$ cat config.mk
export PLATFORM = asap7
export DESIGN_NAME = cmp_mag_seq
export DESIGN_NICKNAME = d
export VERILOG_FILES = /design/src/rtl/cmp_pkg.sv /design/src/rtl/cmp_slice.sv /design/src/rtl/cmp_mag_seq.sv
export SDC_FILE = /design/constraint.sdc
export NUM_CORES = 1
export LEC_CHECK = 0
export BUFFER_PORTS_ARGS = -buffer_cell BUFx4_ASAP7_75t_R
export CAP_MARGIN = 20
export CORE_ASPECT_RATIO = 1.5
export CORE_MARGIN = 1.2
export CORE_UTILIZATION = 30
export CORNER = BC
export DETAILED_ROUTE_END_ITERATION = 8
export PLACE_DENSITY = 0.57
export SKIP_CTS_REPAIR_TIMING = 1
export SYNTH_ARGS = -nofsm -noshare
export SYNTH_HDL_FRONTEND = slang
export SYNTH_SLANG_ARGS = --single-unit
$ cat constraint.sdc
# times in ps, capacitances in fF
create_clock -name clk -period 640 [get_ports clk]
set_clock_uncertainty 5 [all_clocks]
set_input_delay 96 -clock clk [delete_from_list [all_inputs] [get_ports clk]]
set_output_delay 96 -clock clk [all_outputs]
set_load 10 [all_outputs]
$ cat src/rtl/cmp_pkg.sv
// Shared types and helpers for the sequential magnitude comparator.
package cmp_pkg;

    typedef enum logic {
        IDLE = 1'b0,
        RUN  = 1'b1
    } state_e;

    typedef enum logic [1:0] {
        RES_LT = 2'd0,
        RES_EQ = 2'd1,
        RES_GT = 2'd2
    } res_e;

    // Offset-binary mapping: flipping the sign bit turns a two's-complement
    // compare into an unsigned one; only the top slice carries that bit.
    function automatic logic offset_msb(input logic msb, input logic is_signed);
        return msb ^ is_signed;
    endfunction

endpackage

$ cat src/rtl/cmp_slice.sv
// Combinational CHUNK-bit unsigned compare; generalisation of the old 4-bit A>=B block.
module cmp_slice #(
    parameter int CHUNK = 4
) (
    input  logic [CHUNK-1:0] a_slice,
    input  logic [CHUNK-1:0] b_slice,
    output logic             slice_gt,
    output logic             slice_eq
);

    assign slice_gt = (a_slice > b_slice);
    assign slice_eq = (a_slice == b_slice);

endmodule

$ cat src/rtl/cmp_mag_seq.sv
// Multi-cycle WIDTH-bit magnitude comparator, MSB slice first, CHUNK bits per clock.
// Optional feature: define CMP_EARLY_EXIT_EN to finish on the first differing slice.
module cmp_mag_seq
    import cmp_pkg::*;
#(
    parameter int WIDTH = 16,
    parameter int CHUNK = 4
) (
    input  logic             clk,
    input  logic             rst_n,
    input  logic             start,
    input  logic             is_signed,
    input  logic [WIDTH-1:0] a,
    input  logic [WIDTH-1:0] b,
    output logic             busy,
    output logic             done,
    output logic             ge,
    output logic             gt,
    output logic             eq,
    output logic             lt
);

    localparam int NSLICE = WIDTH / CHUNK;
    localparam int IDXW   = (NSLICE > 1) ? $clog2(NSLICE) : 1;
    localparam logic [IDXW-1:0] IDX_TOP  = IDXW'(NSLICE - 1);
    localparam logic [IDXW-1:0] IDX_ZERO = {IDXW{1'b0}};
    localparam logic [IDXW-1:0] IDX_ONE  = IDXW'(1);

`ifdef CMP_EARLY_EXIT_EN
    localparam logic EARLY_EXIT = 1'b1;
`else
    localparam logic EARLY_EXIT = 1'b0;
`endif

    state_e            state_q;
    logic [IDXW-1:0]   idx_q;
    logic [WIDTH-1:0]  a_q;
    logic [WIDTH-1:0]  b_q;
    logic              decided_q;
    res_e              res_q;
    logic              busy_q;
    logic              done_q;
    logic              ge_q;
    logic              gt_q;
    logic              eq_q;
    logic              lt_q;

    logic [WIDTH-1:0]  a_off_s;
    logic [WIDTH-1:0]  b_off_s;
    logic [CHUNK-1:0]  slice_a_s;
    logic [CHUNK-1:0]  slice_b_s;
    logic              slice_gt_s;
    logic              slice_eq_s;
    res_e              cur_res_s;
    logic              finish_s;

    // Operands are stored already offset-mapped so RUN only does unsigned slice compares.
    always_comb begin
        a_off_s            = a;
        b_off_s            = b;
        a_off_s[WIDTH-1]   = offset_msb(a[WIDTH-1], is_signed);
        b_off_s[WIDTH-1]   = offset_msb(b[WIDTH-1], is_signed);
    end

    // Select the slice currently under examination.
    always_comb begin
        slice_a_s = a_q[int'(idx_q) * CHUNK +: CHUNK];
        slice_b_s = b_q[int'(idx_q) * CHUNK +: CHUNK];
    end

    cmp_slice #(
        .CHUNK (CHUNK)
    ) u_slice (
        .a_slice  (slice_a_s),
        .b_slice  (slice_b_s),
        .slice_gt (slice_gt_s),
        .slice_eq (slice_eq_s)
    );

    // Running verdict: the first differing slice wins and later slices are ignored.
    always_comb begin
        cur_res_s = RES_EQ;
        if (decided_q) begin
            cur_res_s = res_q;
        end else if (slice_eq_s) begin
            cur_res_s = RES_EQ;
        end else if (slice_gt_s) begin
            cur_res_s = RES_GT;
        end else begin
            cur_res_s = RES_LT;
        end
        finish_s = (idx_q == IDX_ZERO) || (EARLY_EXIT && !slice_eq_s);
    end

    // Control FSM with registered handshake and result flags.
    always_ff @(posedge clk or negedge rst_n) begin
        if (!rst_n) begin
            state_q   <= IDLE;
            idx_q     <= IDX_ZERO;
            a_q       <= {WIDTH{1'b0}};
            b_q       <= {WIDTH{1'b0}};
            decided_q <= 1'b0;
            res_q     <= RES_EQ;
            busy_q    <= 1'b0;
            done_q    <= 1'b0;
            ge_q      <= 1'b0;
            gt_q      <= 1'b0;
            eq_q      <= 1'b0;
            lt_q      <= 1'b0;
        end else begin
            case (state_q)
                IDLE: begin
                    done_q <= 1'b0;
                    if (start) begin
                        a_q       <= a_off_s;
                        b_q       <= b_off_s;
                        idx_q     <= IDX_TOP;
                        decided_q <= 1'b0;
                        res_q     <= RES_EQ;
                        busy_q    <= 1'b1;
                        state_q   <= RUN;
                    end else begin
                        busy_q    <= 1'b0;
                    end
                end
                RUN: begin
                    if (finish_s) begin
                        gt_q    <= (cur_res_s == RES_GT);
                        eq_q    <= (cur_res_s == RES_EQ);
                        lt_q    <= (cur_res_s == RES_LT);
                        ge_q    <= (cur_res_s != RES_LT);
                        done_q  <= 1'b1;
                        busy_q  <= 1'b0;
                        state_q <= IDLE;
                    end else begin
                        idx_q     <= idx_q - IDX_ONE;
                        decided_q <= decided_q | ~slice_eq_s;
                        res_q     <= cur_res_s;
                    end
                end
                default: begin
                    state_q <= IDLE;
                    busy_q  <= 1'b0;
                    done_q  <= 1'b0;
                end
            endcase
        end
    end

    assign busy = busy_q;
    assign done = done_q;
    assign ge   = ge_q;
    assign gt   = gt_q;
    assign eq   = eq_q;
    assign lt   = lt_q;

endmodule

==> metrics.txt, run 1 <==
CTS Buf Count 5; Worst Hold End gt$_DFFE_PN0P_; vias per std cell around 5.6; I/O pin count between 40 and 50; Yosys top cell area share 0.479; wire length on M3 361 µm; Final nets ~340; routed length per instance approximately 1.7 µm; HP Start gt$_DFFE_PN0P_; Slowest cell on crit path DFFASRHQNx1; die area roughly 170 µm²; worst slew pin tran roughly 160 ps; Remaining DRCs 0; Initial Utilization 0.307; Worst R2R Path Depth 7; Syn Area/Cell 0.155 µm²; Pre-antenna DRT Iters 2; critical-path cell list INVx2, AO211x2, OA211x2, OR4x1, OA221x2, AOI221x1, AO22x2; PortBufs just over 40; number of synthesis warnings 1; vias in the first global route approximately 2,300; # clock sinks 44; FILL cells 598; Total Wirelength 667 µm; prevailing post-synth register cell DFFASRHQNx1; Tcrit/Tclk final 0.536; WHS Path Cells 1; commonest non-fill, non-tap cell in the layout BUFx4; Netlist Area Pre-Place 34.8 µm²; first-pass GRT wire length about 1.1 mm; status finished clean; row count 48; ys async rst share 1.00; Max Slew Vio Count 0; GRT Overall Usage 0.0494; Worst Path Arrival between 300 and 400 ps; leading cell types by total area after synthesis DFFASRHQNx1 48%, AO21x1 7.3%, AO211x2 6.7%, NOR2x1 5.3%, NAND2x1 4.5%; share of cells above drive strength 1 0.353; RSZ-0062 raised after global routing no; vias 2,230; Final Hold Fails 0; RR Startpoint idx_q[1]$_DFFE_PN0P_; highest routed metal layer M5; worst vdd ir about 0.0026 V; CTS root buf BUFx4; largest net degree at the start of global routing between 40 and 50; Clock transition at path regs a little under 20 ps; Hold WC Path Type register to register; Reg area 16.7 µm²; LEAKAGE between 15 and 20 nW; Req. time, crit path ~670 ps; Place WS 302 ps; type of origin of the critical path register; Power Density between 10,000 and 15,000 mW/mm²; Syn-to-layout area delta 25.1%; final setup violation count 0; largest family of logic cells by synthesized area compound AO/OA/AOI/OAI gates; Detailed Place HPWL 508 µm; final worst slack between 200 and 300 ps; post-synthesis simple-gate area fraction 0.174; Crit Path Class register to register; Yosys cell types 30; crit end category register; DRT iter0 DRCs between 70 and 80; maximum clock frequency 2920 MHz; Adder-Cell Fraction of Synth Area 0.00377; Die X between 10 and 15 µm; Compound-Gate Fraction of Synth Area 0.278; worst-skew pair later-pin latency 44 ps; post-layout min period 343 ps; Synth area leader DFFASRHQNx1; CTS Buffer Depth 2; CTS tree done; Seq cells post-synth 44; max-cap viol count 0; commonest cells after routing, fill and taps aside 46 x BUFx4, 44 x DFFASRHQNx1, 44 x TIEHIx1; post-synthesis xor/xnor area fraction 0.00922; Placer Congestion around 0.55; Worst Path Max Fanout 25; CTS H-Tree Depth 2; core area roughly 110 µm²; Total Negative Setup Slacks 0 ps; max_slew headroom 0.505; Antenna diodes 0; area of the multi-input gates 16.2 µm²; post-route ant nets 0; M4 wire len ~27 µm; CP max stage delay 101 ps; die height roughly 16 µm; sequential share of the synthesized area 0.479; Congestion Overflow GR 0; RR Endpoint lt$_DFFE_PN0P_; length of routed wiring on M2 233 µm; instance count of the mapped netlist 224; flop2flop setup slack ~300 ps
==> sequential cells by signal (all words and copies together) (netlist names) <==
| signal | count |
|---|---|
| done | 1 |
| busy | 1 |
| b_q | 16 |
| gt | 1 |
| state_q | 1 |
| eq | 1 |
| decided_q | 1 |
| idx_q | 2 |
| ge | 1 |
| res_q | 2 |
| lt | 1 |
| a_q | 16 |
==> through the flow <==
stage | instances | hold WS [ps] | cell area (µm²) | util | power [mW]
after CTS | 399 | 33.8 | 43.5 | 0.384 | 0.644
after global placement | 391 | 33.5 | 42.6 | 0.376 | 0.576
after global routing | 399 | 35.3 | 43.5 | 0.384 | 0.666
final | 399 | 33.7 | 43.5 | 0.384 | 0.642
after detailed placement | 391 | 33.8 | 42.6 | 0.376 | 0.579
after floorplan | 267 | 32.2 | 36.7 | - | 0.536
==> Yosys cell counts (2+ instances only) <==
library cell,number
DFFASRHQNx1,44
AO21x1,29
NOR2x1,21
INVx1,18
NAND2x1,18
AND2x2,16
BUFx2,11
AO211x2,10
OA211x2,10
OA21x2,10
AND3x1,7
AOI211x1,4
OR2x2,4
OAI22x1,3
AO22x2,2
AOI21x1,2
AOI22x1,2
==> routing by layer <==
| metal | vias up | track usage |
|---|---|---|
| M3 | 82 | 0.110 |
| M1 | 874 | - |
| M5 | 0 | 0.0255 |
| M7 | - | 0 |
| M4 | 32 | 0.0134 |
| M2 | 1242 | 0.0903 |
| M6 | 0 | 0 |
==> worst max path at each step <==
stage / start / end / slack (ps) / depth (start not counted)
6_report: idx_q[1]$_DFFE_PN0P_ / lt$_DFFE_PN0P_ / 297 / 7
3_3_place_gp: idx_q[1]$_DFFE_PN0P_ / lt$_DFFE_PN0P_ / 306 / 7
4_1_cts: idx_q[1]$_DFFE_PN0P_ / lt$_DFFE_PN0P_ / 298 / 7
5_1_grt: idx_q[1]$_DFFE_PN0P_ / lt$_DFFE_PN0P_ / 288 / 7
3_5_place_dp: idx_q[1]$_DFFE_PN0P_ / lt$_DFFE_PN0P_ / 302 / 7
2_1_floorplan: idx_q[1]$_DFFE_PN0P_ / eq$_DFFE_PN0P_ / 371 / 7
==> worst max-delay path: cells and delay by family, from the launching register on <==
family          cells  cell delay, ps
compound gates      5             138
flops               1             101
buf+inv             1              48
simple gates        1              35
==> final cells by class <==
class,instances,share of cell area
sequential,44,0.383
multi-input combinational,147,0.372
timing repair buffer,41,0.0961
tap,96,0.0643
tie,44,0.0442
inverter,19,0.0194
clock buffer,6,0.0171
clock inverter,2,0.00369
==> power breakdown <==
| part | leakage [nW] | switching, mW | total [mW] | internal, mW |
|---|---|---|---|---|
| sequential | 5.13 | 0.0541 | 0.229 | 0.175 |
| clock | 0.723 | 0.0361 | 0.0673 | 0.0311 |
| combinational | 13.5 | 0.172 | 0.346 | 0.173 |
==> cells by family (layout without fill, tap and decap cells) <==
logic type / count (synthesis) / count (layout)
and+or+nand+nor: 69 / 69
other: 1 / 44
adders and majority gates: 1 / 1
buffers and inverters: 32 / 68
xor gates and xnor gates: 2 / 2
AOI/OAI and AO/OA: 75 / 75
DFF: 44 / 44
No activity file was read; power rests on OpenSTA's default activity.
==> inputs of run 2 (changes only) <==
PLACE_DENSITY = 0.59   (was 0.57)
clock period = 303 ps   (was 640 ps; I/O delays follow)
==> metrics.txt, run 2 (synthesis gave the netlist of run 1 again) <==
RSZ-0062 raised after global routing no; Power Density about 31,000 mW/mm²; critical-path cell list BUFx6f, AND2x2, AO211x2, OA211x2, OR4x1, OA221x2, AOI221x1, AO22x2; length of routed wiring on M2 approximately 230 µm; post-route design area approximately 44 µm²; first-pass GRT wire length approximately 1.1 mm; Final nets approximately 340; worst slew pin tran between 100 and 150 ps; CTS tree done; post-route ant nets 0; M4 wire len 29 µm; Max Slew Vio Count 0; total design power between 1 and 1.5 mW; CTS root buf BUFx4; crit end category register; grt peak-use layer M3; Slowest cell on crit path DFFASRHQNx1; worst vdd ir approximately 0.0051 V; Final Hold Fails 0; maximum clock frequency 3500 MHz; share of total power in the clock network 0.095; hold slack between 8 and 9 ps; Remaining DRCs 0; # clock sinks between 40 and 50; max-cap viol count 0; Pre-antenna DRT Iters 3; CTS H-Tree Depth 2; post-layout min period around 290 ps; CTS Buf Count 5; commonest non-fill, non-tap cell in the layout BUFx4; die area 174 µm²; M2 Usage GRT 0.0880; Placer Congestion about 0.57; Worst Path Max Fanout 19; Clock transition at path regs between 15 and 20 ps; Syn-to-layout area delta 26.3%; max_slew headroom 0.686; final setup violation count 0; CTS Buffer Depth 2; Buf/Inv on CP 1; Reg power frac 0.341; wire length on M3 around 360 µm; PortBufs 41; worst-skew pair later-pin latency 42 ps; Congestion Overflow GR 0; Initial Utilization 0.307; Req. time, crit path ~330 ps; sw frac 0.406; GRT Overall Usage 0.0487; vias approximately 2,200; Tcrit/Tclk final 0.943; Crit Path Class register to register; Total Wirelength roughly 670 µm; Top Family by Delay on Critical Path compound AO/OA/AOI/OAI gates; die height approximately 16 µm; placed cell areas 43.1 µm²; share of cells above drive strength 1 0.364; row count between 40 and 50; type of origin of the critical path register; largest net degree at the start of global routing between 40 and 50; Antenna diodes 0; switching power about 0.55 mW; Detailed Place HPWL roughly 530 µm; CP max stage delay approximately 60 ps; power share of the combinational group 0.564; vias in the first global route about 2,300; Hold WC Path Type primary input to async pin; routed length per instance ~1.7 µm; commonest cells after routing, fill and taps aside 46 x BUFx4, 44 x DFFASRHQNx1, 44 x TIEHIx1; I/O pin count between 40 and 50; vias per std cell about 5.5; Worst Path Arrival 311 ps; Total Negative Setup Slacks 0 ps; status finished clean; Internal a little over 0.8 mW; core area 113 µm²; DRT iter0 DRCs 46; biggest regs a_q x16, b_q x16; LEAKAGE about 20 nW; M3 Use GR 0.106; Die X 11.2 µm; grt M4 use 0.0134
[run 2: routing by layer]
metal / vias up / part of all wire
M5: 0 / 0.082
M2: 1224 / 0.34
M6: 0 / 0
M1: 884 / -
M3: 79 / 0.53
M4: 33 / 0.043
M7: - / 0
[run 2: worst paths after layout]
check	slack, ps	from	endpoint	depth (start not counted)
min	8	rst_n	a_q[3]$_DFFE_PN0P_	1
max reg2reg	17	idx_q[1]$_DFFE_PN0P_	lt$_DFFE_PN0P_	8
min reg2reg	34	gt$_DFFE_PN0P_	gt$_DFFE_PN0P_	1
max	17	idx_q[1]$_DFFE_PN0P_	lt$_DFFE_PN0P_	8
min in group clk	15	b[2]	b_q[2]$_DFFE_PN0P_	2
max in group asynchronous	243	rst_n	res_q[0]$_DFFE_PN1P_	1
[run 2: per-stage QoR]
step,util,instances,setup WS [ps]
global route,0.388,404,9.08
CTS,0.388,404,17.8
global placement,0.380,396,23.8
detailed placement,0.380,396,21.1
finish,0.388,404,17.1
floorplan,-,267,34.4
[run 2: power groups by stage]
stage	Combinational, mW	Sequential [mW]	Clock, mW
6_report	0.765	0.462	0.129
5_1_grt	0.798	0.469	0.138
4_1_cts	0.767	0.464	0.132
3_5_place_dp	0.766	0.470	0
3_3_place_gp	0.759	0.471	0
2_1_floorplan	0.685	0.448	0
[run 2: area by class of cell]
class | instances | area, µm²
clock buffer | 8 | 0.831
fill | 600 | 69.4
inverter | 19 | 0.846
multi-input combinational | 147 | 16.2
sequential | 44 | 16.7
tap | 96 | 2.80
tie | 44 | 1.92
timing repair buffer | 46 | 4.68
[run 2: worst reg2reg max path, stage by stage (launching register included)]
cell         delay (ps)
DFFASRHQNx1          60
BUFx6f               27
AND2x2               19
AO211x2              19
OA211x2              28
OR4x1                31
OA221x2              30
AOI221x1             28
AO22x2               25
==> inputs of run 3 (changes only) <==
PLACE_DENSITY = 0.57   (was 0.59)
clock period = 280 ps   (was 303 ps; I/O delays follow)
==> metrics.txt, run 3 (synthesis gave the netlist of run 1 again) <==
Initial Utilization 0.307; Final Hold Fails 0; vias ~2,300; core area roughly 110 µm²; final worst slack 16.9 ps; Remaining DRCs 0; CTS root buf BUFx4; post-layout min period about 260 ps; maximum clock frequency 3800 MHz; CTS Buf Count 5; Crit Path Class register to register; max-cap viol count 0; CTS Buffer Depth 2; status finished clean; Total Wirelength 691 µm; Reg power frac 0.326; PortBufs 41; commonest cells after routing, fill and taps aside 46 x BUFx4, 44 x DFFASRHQNx1, 44 x TIEHIx1; Req. time, crit path approximately 300 ps; Hold WC Path Type primary input to async pin; Worst Path Max Fanout 14; I/O pin count 42; row count 48; RSZ-0062 raised after global routing no; routed length per instance approximately 1.7 µm; largest net degree at the start of global routing 45; LEAKAGE 19.9 nW; crit end category register; Congestion Overflow GR 0; Place WS between 20 and 25 ps; Total Negative Setup Slacks 0 ps; worst-skew pair later-pin latency approximately 43 ps; max_slew headroom 0.665; post-route ant nets 0; die area about 170 µm²; first-pass GRT wire length around 1.1 mm; worst slew pin tran 107 ps; type of origin of the critical path register; Clock transition at path regs roughly 19 ps; FILL cells 608; Max Slew Vio Count 0; worst vdd ir around 0.006 V; Final nets ~350; CTS H-Tree Depth 2; commonest non-fill, non-tap cell in the layout BUFx4; GRT Overall Usage 0.0509; vias per std cell around 5.6; switching power between 0.6 and 0.7 mW; # clock sinks 44; sw frac 0.404; Internal roughly 0.89 mW; vias in the first global route about 2,300; CTS tree done; power share of the combinational group 0.579; Detailed Place HPWL approximately 550 µm; Placer Congestion roughly 0.56; final setup violation count 0; DRT iter0 DRCs 67; Die X roughly 11 µm; total design power roughly 1.5 mW; share of cells above drive strength 1 0.372; Antenna diodes 0; Worst Path Arrival roughly 290 ps; Syn-to-layout area delta 27.2%; die height about 16 µm; Power Density 33,700 mW/mm²; Pre-antenna DRT Iters 3; share of total power in the clock network 0.095; Tcrit/Tclk final 0.940; biggest regs a_q x16, b_q x16
[run 3: changes by cell type in the layout (fill, tap and decap cells not counted)]
| cell | change |
|---|---|
| BUFx3 | +5 |
| BUFx6f | -1 |
[run 3: worst paths after layout]
| kind | startpoint | end | slack [ps] | cells past startpoint |
|---|---|---|---|---|
| hold / removal | rst_n | a_q[3]$_DFFE_PN0P_ | 1 | 1 |
| min in group clk | b[7] | b_q[7]$_DFFE_PN0P_ | 10 | 2 |
| hold reg to reg | ge$_DFFE_PN0P_ | ge$_DFFE_PN0P_ | 34 | 1 |
| setup / recovery | idx_q[1]$_DFFE_PN0P_ | res_q[1]$_DFFE_PN0P_ | 17 | 9 |
| max in group asynchronous | rst_n | res_q[0]$_DFFE_PN1P_ | 226 | 1 |
| setup reg to reg | idx_q[1]$_DFFE_PN0P_ | res_q[1]$_DFFE_PN0P_ | 17 | 9 |
[run 3: cell type report]
class                   instances  area [µm²]  area share
flip-flops and latches         44        16.7       0.377
multi-input cells             147        16.2       0.366
repair buffers                 50        4.97       0.112
well taps                      96        2.80      0.0633
tie cells                      44        1.92      0.0435
inverters                      19       0.846      0.0191
clock buffers                   8       0.831      0.0188
[run 3: critical path, stage by stage, from the launching register on]
cell         delay (ps)
DFFASRHQNx1          50
BUFx3                26
NAND2x1               8
OA211x2              28
OA211x2              25
OR4x1                35
NOR2x1               14
AOI221x1             21
BUFx3                23
OAI22x1              11
[run 3: routing by layer]
metal,part of all wire,GRT usage,wire [µm],vias up
M5,0.069,0.0274,48,0
M6,0,0,0,0
M1,-,-,-,892
M7,0,0,0,-
M4,0.048,0.0132,33,31
M3,0.55,0.113,383,104
M2,0.33,0.0924,225,1272
[run 3: through the flow]
step / std cells / util / instance area, µm² / hold WS (ps)
after floorplan: 267 / - / 36.7 / 11.2
after global placement: 400 / 0.383 / 43.4 / 33.3
after detailed placement: 400 / 0.383 / 43.4 / 34.0
after CTS: 408 / 0.390 / 44.2 / 7.28
after global routing: 408 / 0.390 / 44.2 / 1.52
final: 408 / 0.390 / 44.2 / 1.14
[run 3: power by group through the flow]
stage / Combinational [mW] / Clock (mW) / Sequential [mW]
CTS: 0.865 / 0.145 / 0.488
detailed placement: 0.865 / 0 / 0.494
global placement: 0.856 / 0 / 0.495
finish: 0.862 / 0.141 / 0.486
floorplan: 0.742 / 0 / 0.484
global route: 0.901 / 0.151 / 0.493
